`src/rtl/spi_display_rx_if.sv`:
```
// Pin bundle between an SPI display-link source/consumer and spi_display_rx.
// SPI_DISPLAY_RX_STATS_EN adds the bytes/aborts statistics outputs.
interface spi_display_rx_if;
    logic       spi_cs_n;
    logic       spi_clock;
    logic       spi_dc;
    logic       spi_mosi;
    logic       get;
    logic       clear;
    logic [8:0] out;
    logic       empty;
    logic       overrun;
`ifdef SPI_DISPLAY_RX_STATS_EN
    logic [15:0] bytes;
    logic [7:0]  aborts;

    modport master (output spi_cs_n, spi_clock, spi_dc, spi_mosi, get, clear,
                    input  out, empty, overrun, bytes, aborts);
    modport slave  (input  spi_cs_n, spi_clock, spi_dc, spi_mosi, get, clear,
                    output out, empty, overrun, bytes, aborts);
`else
    modport master (output spi_cs_n, spi_clock, spi_dc, spi_mosi, get, clear,
                    input  out, empty, overrun);
    modport slave  (input  spi_cs_n, spi_clock, spi_dc, spi_mosi, get, clear,
                    output out, empty, overrun);
`endif
endinterface

```
`src/rtl/spi_display_rx.sv`:
```
// Oversampling SPI display-link receiver: deserializes {dc, byte} words into a small FIFO.
// Define SPI_DISPLAY_RX_STATS_EN to add the bytes/aborts statistics counters.
module spi_display_rx #(
    parameter int AW   = 2,
    parameter int SYNC = 2
) (
    input  logic           clock,
    input  logic           reset_n,
    spi_display_rx_if.slave bus
);
    localparam int DEPTH = 1 << AW;

    typedef enum logic {IDLE, SHIFT} state_t;

    logic [SYNC-1:0] cs_sync, clk_sync, dc_sync, mosi_sync;
    logic            s_clk_d;
    logic            s_cs_n, s_clk, s_dc, s_mosi, rise;

    always_ff @(posedge clock or negedge reset_n) begin
        if (!reset_n) begin
            cs_sync   <= '1;
            clk_sync  <= '0;
            dc_sync   <= '0;
            mosi_sync <= '0;
            s_clk_d   <= 1'b0;
        end else begin
            cs_sync   <= {cs_sync[SYNC-2:0], bus.spi_cs_n};
            clk_sync  <= {clk_sync[SYNC-2:0], bus.spi_clock};
            dc_sync   <= {dc_sync[SYNC-2:0], bus.spi_dc};
            mosi_sync <= {mosi_sync[SYNC-2:0], bus.spi_mosi};
            s_clk_d   <= clk_sync[SYNC-1];
        end
    end

    assign s_cs_n = cs_sync[SYNC-1];
    assign s_clk  = clk_sync[SYNC-1];
    assign s_dc   = dc_sync[SYNC-1];
    assign s_mosi = mosi_sync[SYNC-1];
    assign rise   = s_clk & ~s_clk_d;

    // Deserializer: the completed word is registered one cycle before the FIFO write
    state_t     state_q, state_n;
    logic [2:0] count_q, count_n;
    logic [6:0] shift_q, shift_n;
    logic       wr_vld_p1, wr_vld_n;
    logic [8:0] word_p1, word_n;
    logic       abort_n;

    always_comb begin
        state_n  = state_q;
        count_n  = count_q;
        shift_n  = shift_q;
        wr_vld_n = 1'b0;
        word_n   = word_p1;
        abort_n  = 1'b0;
        case (state_q)
            IDLE: begin
                count_n = 3'd0;
                if (!s_cs_n) state_n = SHIFT;
            end
            SHIFT: begin
                if (s_cs_n) begin
                    state_n = IDLE;
                    count_n = 3'd0;
                    abort_n = (count_q != 3'd0);
                end else if (rise) begin
                    shift_n = {shift_q[5:0], s_mosi};
                    if (count_q == 3'd7) begin
                        wr_vld_n = 1'b1;
                        word_n   = {s_dc, shift_q, s_mosi};
                        count_n  = 3'd0;
                    end else begin
                        count_n = count_q + 3'd1;
                    end
                end
            end
            default: state_n = IDLE;
        endcase
    end

    always_ff @(posedge clock or negedge reset_n) begin
        if (!reset_n) begin
            state_q   <= IDLE;
            count_q   <= 3'd0;
            wr_vld_p1 <= 1'b0;
        end else begin
            state_q   <= state_n;
            count_q   <= count_n;
            wr_vld_p1 <= wr_vld_n;
        end
    end

    always_ff @(posedge clock) begin
        shift_q <= shift_n;
        word_p1 <= word_n;
    end

    // FIFO: AW+1 bit pointers, extra MSB distinguishes full from empty
    logic [8:0]  mem [DEPTH];
    logic [AW:0] wr_ptr, rd_ptr;
    logic        full, empty, pop, push, drop, overrun_q;

    assign empty = (wr_ptr == rd_ptr);
    assign full  = (wr_ptr[AW] != rd_ptr[AW]) && (wr_ptr[AW-1:0] == rd_ptr[AW-1:0]);
    assign pop   = bus.get & ~empty;
    assign push  = wr_vld_p1 & (~full | pop);
    assign drop  = wr_vld_p1 & full & ~pop;

    always_ff @(posedge clock or negedge reset_n) begin
        if (!reset_n) begin
            wr_ptr    <= '0;
            rd_ptr    <= '0;
            overrun_q <= 1'b0;
            for (int i = 0; i < DEPTH; i++) mem[i] <= '0;
        end else begin
            if (push) begin
                mem[wr_ptr[AW-1:0]] <= word_p1;
                wr_ptr              <= wr_ptr + 1'b1;
            end
            if (pop) rd_ptr <= rd_ptr + 1'b1;
            overrun_q <= drop | (overrun_q & ~bus.clear);
        end
    end

    assign bus.out     = mem[rd_ptr[AW-1:0]];
    assign bus.empty   = empty;
    assign bus.overrun = overrun_q;

`ifdef SPI_DISPLAY_RX_STATS_EN
    logic [15:0] bytes_q;
    logic [7:0]  aborts_q;

    always_ff @(posedge clock or negedge reset_n) begin
        if (!reset_n) begin
            bytes_q  <= '0;
            aborts_q <= '0;
        end else if (bus.clear) begin
            bytes_q  <= '0;
            aborts_q <= '0;
        end else begin
            if (push)    bytes_q  <= bytes_q + 16'd1;
            if (abort_n) aborts_q <= aborts_q + 8'd1;
        end
    end

    assign bus.bytes  = bytes_q;
    assign bus.aborts = aborts_q;
`else
    logic unused_abort;
    assign unused_abort = abort_n;
`endif
endmodule

```
`src/flat_wrapper.sv`:
```
// flat-port wrapper written by rule: the top's interface ports become plain ports
module spi_display_rx_flat 
#(
    parameter int AW   = 2,
    parameter int SYNC = 2
)
  (clock, reset_n, bus_spi_cs_n, bus_spi_clock, bus_spi_dc, bus_spi_mosi, bus_get, bus_clear, bus_out, bus_empty, bus_overrun);
  spi_display_rx_if bus_i ();
  input  logic clock;
  input  logic reset_n;
  input wire logic [$bits(bus_i.spi_cs_n)-1:0] bus_spi_cs_n;
  input wire logic [$bits(bus_i.spi_clock)-1:0] bus_spi_clock;
  input wire logic [$bits(bus_i.spi_dc)-1:0] bus_spi_dc;
  input wire logic [$bits(bus_i.spi_mosi)-1:0] bus_spi_mosi;
  input wire logic [$bits(bus_i.get)-1:0] bus_get;
  input wire logic [$bits(bus_i.clear)-1:0] bus_clear;
  output wire logic [$bits(bus_i.out)-1:0] bus_out;
  output wire logic [$bits(bus_i.empty)-1:0] bus_empty;
  output wire logic [$bits(bus_i.overrun)-1:0] bus_overrun;
  assign bus_i.spi_cs_n = bus_spi_cs_n;
  assign bus_i.spi_clock = bus_spi_clock;
  assign bus_i.spi_dc = bus_spi_dc;
  assign bus_i.spi_mosi = bus_spi_mosi;
  assign bus_i.get = bus_get;
  assign bus_i.clear = bus_clear;
  assign bus_out = bus_i.out;
  assign bus_empty = bus_i.empty;
  assign bus_overrun = bus_i.overrun;
  spi_display_rx #(.AW(AW), .SYNC(SYNC)) u_core (.clock(clock), .reset_n(reset_n), .bus(bus_i));
endmodule
```
`config.mk`:
```
export PLATFORM = asap7
export DESIGN_NAME = spi_display_rx_flat
export DESIGN_NICKNAME = d
export VERILOG_FILES = /design/src/rtl/spi_display_rx_if.sv /design/src/rtl/spi_display_rx.sv /design/src/flat_wrapper.sv
export SDC_FILE = /design/constraint.sdc
export NUM_CORES = 1
export LEC_CHECK = 0
export BUFFER_PORTS_ARGS = -buffer_cell BUFx2_ASAP7_75t_R
export CORE_AREA = 1 1 15.3 15.5
export CORNER = BC
export DETAILED_ROUTE_END_ITERATION = 7
export DIE_AREA = 0 0 16.3 16.5
export HOLD_SLACK_MARGIN = 8.0
export SYNTH_ARGS = -nofsm -noshare
export SYNTH_HDL_FRONTEND = slang
export SYNTH_SLANG_ARGS = --single-unit
```
`constraint.sdc`:
```
# times in ps, capacitances in fF
create_clock -name clock -period 265 [get_ports clock]
set_clock_uncertainty 10 [all_clocks]
set_input_delay 53 -clock clock [delete_from_list [all_inputs] [get_ports clock]]
set_output_delay 53 -clock clock [all_outputs]
set_load 5 [all_outputs]
```
Yosys cells after proc, flatten, opt, wreduce, memory -nomap -nowiden

Cells that the tools add are included.

Memories: 0
Bits in latches: 0
Memory bits (read-only): 0
Logic and storage cells: 64
Input port bits: 8
Register bits after elaboration: 73
Bits in writable memories: 0
Output and inout port bits: 11

$lt $le $gt $ge: 3
$add $sub $neg: 3
Reduce and logical (&&, ||, !) cells: 4
$mul: 0
Shift-type cells: 0
Div/mod/pow operators: 0
Eq/ne operators: 5
Bitwise logic cells: 17
Mux-type cells: 15

Operators with widths:

| cell                                                  | number |
|---|---|
| bitwise mux 36 bit                                    | 1 |
| two-way mux 9 bit                                     | 3 |
| binary-select mux 9 bit (select 2 bit)                | 1 |
| demux 9 bit (select 2 bit)                            | 1 |
| adder 3 x 1 -> 3 bit, second input constant           | 3 |
| two-way mux 3 bit                                     | 3 |
| inverter 1 bit                                        | 7 |
| AND 1 bit                                             | 6 |
| >= comparator 3 bit, second input constant            | 2 |
| inverter 2 -> 3 bit                                   | 2 |
| case mux 3 bit (2 select lines)                       | 1 |
| two-way mux 1 bit                                     | 5 |
| AND reduction 4 bit                                   | 1 |
| equality test 3 bit                                   | 1 |
| equality test 3 bit, second input constant            | 1 |
| < comparator 3 x 1 -> 1 bit, second input constant    | 1 |
| inequality test 3 x 1 -> 1 bit, second input constant | 1 |
| AND reduction 3 bit                                   | 1 |
| equality test 2 bit                                   | 1 |
| logical AND 1 bit                                     | 2 |
| OR 1 bit                                              | 2 |
| inequality test 1 bit                                 | 1 |

Depth between registers and ports, before layout

Gate-level depths: netlist (run 1).

Depth after elaboration: 6
Gate-level depth with buffers: 7
Depth with buffers taken out: 6

Least setup slack after synthesis (run 1)

Ideal clock, no wire load.

Kind: reg2out
Start: register u_core.rd_ptr[1]
End: output port bus_out[0]
Path slack: 40.4 ps
Path buffers: 2
Stages on the path, launching flop included: 5
Data required time: 202.0 ps
Data arrival time: 161.6 ps
Path through: DFFASRHQNx1 -> BUFx2 -> BUFx2 -> OA211x2 -> AO21x1

Cells in the longest elaborated chain, start to end: 4

Ends and longest elaborated chain:

| item                                                 | RTL line              | RTL |
|---|---|---|
| start: declaration                                   | spi_display_rx.sv:100 | `logic [AW:0] wr_ptr, rd_ptr;` |
| start signal: assignment                             | spi_display_rx.sv:120 | `if (pop) rd_ptr <= rd_ptr + 1'b1;` |
| inverter 2 -> 3 bit (implied by the code)            | spi_display_rx.sv:125 | `assign bus.out = mem[rd_ptr[AW-1:0]];` |
| binary-select mux 9 bit (select 2 bit)               | spi_display_rx.sv:125 |  |
| two-way mux 9 bit (implied by the code) (2 in a row) | spi_display_rx.sv:125 |  |
| end: declaration                                     | flat_wrapper.sv:17    | `output wire logic [$bits(bus_i.out)-1:0] bus_out;` |

No other way between the ends. The select of a mux whose other input is x is not followed.

Worst setup path after layout (run 1)

Start: register u_core.rd_ptr[1]
End: output port bus_out[6]

Same word-level chain as after synthesis.

==> results of run 1 <==
-- cells in the final DEF (no fill, tap or decap), types with 2 or more instances in the layout --
| cell type | netlist | final |
|---|---|---|
| NAND2x1 | 10 | 10 |
| AND3x1 | 22 | 21 |
| XOR2x1 | 3 | 3 |
| OA21x2 | 11 | 11 |
| DFFASRHQNx1 | 57 | 57 |
| NAND2x2 | 3 | 3 |
| OR4x1 | 4 | 4 |
| AOI21x1 | 52 | 52 |
| AO21x1 | 18 | 18 |
| DFFHQNx1 | 16 | 16 |
| AND4x1 | 11 | 11 |
| OR3x1 | 2 | 2 |
| AND2x2 | 20 | 20 |
| BUFx2 | 11 | 24 |
| NOR2x1 | 13 | 13 |
| INVx1 | 31 | 31 |
| XNOR2x1 | 2 | 2 |
| BUFx12 | 0 | 2 |
| BUFx3 | 3 | 12 |
| XOR2x2 | 3 | 3 |
| TIEHIx1 | 1 | 57 |
| NOR3x1 | 2 | 2 |
| BUFx6f | 5 | 6 |
| BUFx4 | 0 | 9 |
| OA211x2 | 9 | 9 |
| XNOR2x2 | 3 | 3 |
-- logic make-up after synthesis --
| group | after synthesis |
|---|---|
| AO/OA/AOI/OAI | 92 |
| XOR/XNOR | 11 |
| buffers and inverters | 52 |
| flip-flops | 73 |
| other | 1 |
| AND/OR/NAND/NOR | 88 |
-- what timing repair did --
action,CTS,global route
setup buffers,1,1
endpoints found under the setup margin,9,10
endpoints found under the hold margin,19,1
gates resized for setup,1,17
pin swaps,0,1
hold buffers,10,1
gates cloned,0,3
-- layout make-up --
class	instances	area share
flip-flops and latches	73	0.444
multi-input cells	191	0.343
repair buffers	40	0.0619
well taps	106	0.0522
tie cells	57	0.0421
clock buffers	15	0.0301
inverters	33	0.0254
clock inverters	1	0.00123
-- worst max-delay path, delay by kind of cell (launching register included) --
kind | cells | cell delay, ps
buffers and inverters | 3 | 54
flip-flops | 1 | 50
AO/OA/AOI/OAI | 2 | 42
-- metal layers --
metal | vias to the layer above | GRT usage | routed length [µm]
M6 | 0 | 0 | 0
M5 | 0 | 0.0122 | 15
M7 | - | 0 | 0
M1 | 1173 | - | -
M3 | 143 | 0.0845 | 457
M2 | 1805 | 0.0969 | 369
M4 | 19 | 0.0173 | 82
-- state kept, by name, indices dropped and copies added, names as in the netlist, 3 cells and up --
signal and cells:
u_core.mem 36, u_core.word_p1 9, u_core.shift_q 7, u_core.count_q 3, u_core.rd_ptr 3, u_core.wr_ptr 3
-- report_power, final --
part           internal, µW  leakage [µW]  switching (µW)
registers               386       0.00914            17.4
clock network           164       0.00147             140
logic                   217        0.0225             245
total                   767        0.0331             402
-- worst paths after layout --
kind | startpoint | end | slack, ps
setup reg to reg | u_core.rd_ptr[1] | u_core.mem[24] | 28
max in group asynchronous | reset_n | u_core.wr_ptr[2] | 174
hold reg to reg | u_core.dc_sync[0] | u_core.dc_sync[1] | 22
min in group clock | bus_spi_clock | u_core.clk_sync[0] | 18
setup / recovery | u_core.rd_ptr[1] | bus_out[6] | 4
hold / removal | reset_n | u_core.dc_sync[0] | 12
-- through the flow --
step	util	hold WS, ps	std cells	power [µW]
after floorplan	-	17.2	373	746
after global placement	0.272	21.3	484	807
after detailed placement	0.272	21.2	484	809
after CTS	0.286	9.38	511	1120
after global routing	0.290	10.7	516	1210
final	0.290	12.3	516	1170
==> flow_summary.yaml, run 1 <==
floorplanning:
  num_io_pins: 19
  initial_core_util: 0.244
  dieHeight_um: 16.5
  design.core.area_um2: 204
  rows: 53
  dieArea_um2: 269
  die_w_um: 16.3
setup_path:
  cp-start-kind: "flop"
  arrival_ps: 198
  worst_path_max_delay_cell: "DFFASRHQNx1"
  cp_cell_sequence: "BUFx6f, BUFx6f, OA211x2, AO21x1, BUFx3"
  slowest_delay_ps: 50
  reg2reg_depth: 7
  cp-end-kind: "output port"
  path_class: "flop to output port"
  worst_ep_required_time_ps: 202
  critPathMaxFanout: 18
  crit_top_cell: "BUFx6f"
timing:
  fmax_mhz: 3820
  finalHoldViolations: 0
  worst_pin_slew_ps: 91.6
  fin_crit_sh: 0.987
  setup_viol: 0
  min_period_ps: 261
  max_slew_margin: 0.714
  grt_setup_unrepaired: "true"
  drv_slew: 0
  setup_ws_ps: 3.54
  finalSetupTns_ps: 0
routing:
  drt-total-wl_um: 925
  dr.pass1.iters: 3
  wl_per_cell_um: 1.79
  drtAntennaViolNets: 0
  vias_per_cell: 6.09
  route.detailed.drc: 0
  drt_first_iter_violations: 93
  num_vias: 3140
final_layout:
  drive_above_1_share: 0.266
  area_growth_syn_to_layout_pct: 18.8
  diodes: 0
  multiInputGateArea_um2: 20.3
  num-fill-cells: 907
  final_nets: 413
  seq_area_um2: 26.3
  final_area_um2: 59.2
synthesis:
  synth_compound_area_frac: 0.202
  syn_avg_cell_area_um2: 0.157
  syn_inst: 317
  synth_comb_area_leader: "compound AO/OA/AOI/OAI gates"
  yosys.cell_count.top_type: "DFFASRHQNx1"
  synthFlopType: "DFFASRHQNx1"
  ys_ff_latch: 73
  synthTopCellsByArea: "DFFASRHQNx1, AOI21x1, DFFHQNx1"
  netlist_area_um2: 49.8
  postSynth.asyncResetShare: 0.781
  synthTopCellsByCount: "DFFASRHQNx1, AOI21x1, INVx1"
  synth_xor_area_frac: 0.0369
  ys_seq_area_frac: 0.528
  yosysUniqueCellTypes: 29
  synthAdderAreaFrac: 0
  synthSimpleGateAreaFrac: 0.166
  synth_largest_area_cell: "DFFASRHQNx1"
  yosysWarnings: 1
  synth_top_area_share: 0.434
power:
  ir_worst_vdd_v: 0.00659
  cellLeakagePower_uw: 0.0331
  p_per_area_nw_per_um2: 19800
global_route:
  grtUsageTotal: 0.0430
  grt_pass1_vias: 2881
  overflow: 0
  grt_pass1_wl_um: 1450
  grt_max_degree: 44
cts:
  cts_tree: "built"
  insertion_delay_ps: 47
  cts-root-buf: "BUFx4"
  htree_levels: 3
  ctsLongestPathBuffers: 2
  path_clk_slew_ps: 17
  cts_inserted_buffers: 9
  cts_num_sinks: 73
run:
  max_cap_violations: 0
placed_design:
  dp_worst_setup_slack_ps: 37.2
  numPortBuffers: 18
  hpwl_um: 620
  gp_congestion: 0.526
  placed_area_um2: 55.5
min_path:
  min_path_type: "input port to async pin"
status:
  outcome: "completed"
Note: power is estimated with default switching activity, not from simulation.
==> run 2, diff against run 1 <==
ABC_AREA = 1   (was default)
ABC_CLOCK_PERIOD_IN_PS = 265   (was default)
CORE_AREA = 1 1 16.5 16.7   (was 1 1 15.3 15.5)
DIE_AREA = 0 0 17.5 17.7   (was 0 0 16.3 16.5)
==> flow_summary.yaml, run 2 <==
synthesis:
  yosys.cell_count.top_type: "INVx1"
  syn_avg_cell_area_um2: 0.153
  syn_inst: 386
  netlist_area_um2: 59.2
  ys_ff_latch: 73
  postSynth.asyncResetShare: 0.781
  yosysUniqueCellTypes: 28
  ys_seq_area_frac: 0.444
  synthTopCellsByCount: "INVx1, DFFASRHQNx1, OAI21x1"
  synthTopCellsByArea: "DFFASRHQNx1, NAND3x1, DFFHQNx1"
  yosysWarnings: 1
  synth_top_area_share: 0.365
  synth_largest_area_cell: "DFFASRHQNx1"
  synthFlopType: "DFFASRHQNx1"
final_layout:
  final_nets: 483
  regMostFlops: "u_core.mem"
  final_area_um2: 68.2
  largest_reg_flops: 36
  area_growth_syn_to_layout_pct: 15.1
  mostFrequentLayoutCells: "INVx1, DFFASRHQNx1, TIEHIx1, OAI21x1, NAND3x1"
  drive_above_1_share: 0.233
  num-fill-cells: 1075
  final_common_cell: "INVx1"
  reg.largest.list: "u_core.mem (36), u_core.word_p1 (9), u_core.shift_q (7)"
  diodes: 0
  final_cells: 594
cts:
  cts_num_sinks: 73
  path_clk_slew_ps: 18
  cts_tree: "built"
  htree_levels: 3
  cts-root-buf: "BUFx4"
  cts_inserted_buffers: 9
  ctsLongestPathBuffers: 2
  insertion_delay_ps: 47
setup_path:
  cp-end-kind: "output port"
  cp_cell_sequence: "BUFx10, NOR2x1, AO21x1, AO21x1, BUFx2"
  crit_buf_inv: 2
  cp_top_family: "flip-flops"
  path_class: "flop to output port"
  r2r-start: "u_core.rd_ptr[1]"
  cp-start-kind: "flop"
  arrival_ps: 196
  regToRegSetupSlack_ps: 13
  critPathMaxFanout: 22
  cp.depth: 5
  slowest_delay_ps: 49
  worst_ep_required_time_ps: 202
  endpoint: "bus_out[6]"
  reg2reg_to: "u_core.mem[16]"
  worst_path_max_delay_cell: "DFFASRHQNx1"
  cp-startpoint: "u_core.rd_ptr[0]"
  reg2reg_depth: 8
  crit_top_cell: "AO21x1"
timing:
  setup_viol: 0
  max_slew_margin: 0.602
  drv_slew: 0
  worst_pin_slew_ps: 127
  holdWs_ps: 10.6
  finalHoldViolations: 0
  fin_crit_sh: 0.977
  fmax_mhz: 3860
  min_period_ps: 259
routing:
  vias_per_cell: 5.80
  route.detailed.drc: 0
  dr.pass1.iters: 3
  drtAntennaViolNets: 0
  wl_m3_um: 475
  drt_first_iter_violations: 47
  num_vias: 3446
  wl_per_cell_um: 1.63
  drt-total-wl_um: 969
  wl_m2_um: 417
  m4_length_um: 63
floorplanning:
  num_io_pins: 19
  dieArea_um2: 310
  rows: 57
  initial_core_util: 0.249
  dieHeight_um: 17.7
  design.core.area_um2: 238
  die_w_um: 17.5
global_route:
  use_m3: 0.0756
  overflow: 0
  gr-usage-m2: 0.0949
  use_m4: 0.0153
  grtUsageTotal: 0.0397
  grt_pass1_vias: 3250
  grt_max_degree: 45
  grt_pass1_wl_um: 1590
  grt-busiest-layer: "M2"
power:
  p_per_area_nw_per_um2: 13600
  cellLeakagePower_uw: 0.0346
  p_comb_frac: 0.256
  p_int_uw: 620
  ir_worst_vdd_v: 0.00539
  power_frac_clock: 0.372
  swShare: 0.332
  seq_power_share: 0.372
  switching_power_uw: 308
min_path:
  min_path_type: "input port to async pin"
placed_design:
  gp_congestion: 0.532
  placed_area_um2: 64.6
  numPortBuffers: 18
  dp_cells: 564
  hpwl_um: 706
run:
  max_cap_violations: 0
status:
  outcome: "completed"
==> run 2: cell types whose count changed in the layout (fill, tap and decap cells not counted), moves of 17 or more <==
cell,change
AND2x2,-17
NAND2x2,+29
INVx1,+33
OAI21x1,+39
NAND3x1,+36
AOI21x1,-43
AND3x1,-21
==> run 2: layout make-up <==
| type | instances | area [µm²] | share of cell area |
|---|---|---|---|
| Multi-Input combinational cell | 228 | 27.6 | 0.405 |
| Sequential cell | 73 | 26.3 | 0.385 |
| Timing Repair Buffer | 39 | 3.40 | 0.0498 |
| Tap cell | 114 | 3.32 | 0.0488 |
| Inverter | 67 | 2.97 | 0.0436 |
| Tie cell | 57 | 2.49 | 0.0366 |
| Clock buffer | 16 | 2.11 | 0.0310 |
==> run 2: through the flow <==
stage	setup TNS, ps	util	setup slack [ps]	power [µW]
after floorplan	0	-	35.4	527
after global placement	0	0.272	47.1	550
after detailed placement	0	0.272	44.5	555
after CTS	0	0.285	1.05	917
after global routing	-0.0294	0.287	-0.0294	959
final	0	0.287	6.05	928
==> run 2: power groups by stage <==
stage,combinational [µW],sequential [µW],clock (µW)
finish,238,345,345
global route,249,346,363
CTS,222,343,352
detailed placement,199,357,0
global placement,195,356,0
floorplan,171,356,0
==> run 2: worst min-delay path by stage <==
stage,end,start,cells past startpoint
after global placement,u_core.state_q,u_core.cs_sync[1],0
after detailed placement,u_core.cs_sync[1],u_core.cs_sync[0],1
after CTS,u_core.dc_sync[0],reset_n,2
after floorplan,u_core.cs_sync[0],reset_n,0
after global routing,u_core.dc_sync[0],reset_n,2
final,u_core.mosi_sync[0],reset_n,2
==> run 2: logic make-up after synthesis <==
logic type,count (synthesis),share of synthesized area
compound gates,98,0.179
xor+xnor,10,0.0278
buf+inv,86,0.0950
flops,73,0.444
other cells,1,0.000738
simple gates,118,0.254
==> run 2: worst register-to-register path, delay by kind of cell (launching register included) <==
family / cells / stage delay [ps]
xor gates and xnor gates: 1 / 19
DFF: 1 / 54
AOI/OAI and AO/OA: 1 / 10
buffers and inverters: 3 / 61
and+or+nand+nor: 3 / 95
==> run 2: what timing repair did <==
| item | in CTS | in global routing |
|---|---|---|
| endpoints found under the setup margin | 9 | 10 |
| setup buffers | 2 | 0 |
| hold buffers | 10 | 0 |
| endpoints found under the hold margin | 18 | 0 |
| cloned | 0 | 2 |
| gates resized for setup | 1 | 10 |
| pin swaps | 0 | 1 |
==> run 2: metal layers <==
layer | vias up | share of wire
M1 | 1340 | -
M2 | 1979 | 0.43
M3 | 117 | 0.49
M4 | 10 | 0.065
M5 | 0 | 0.013
M6 | 0 | 0
M7 | - | 0
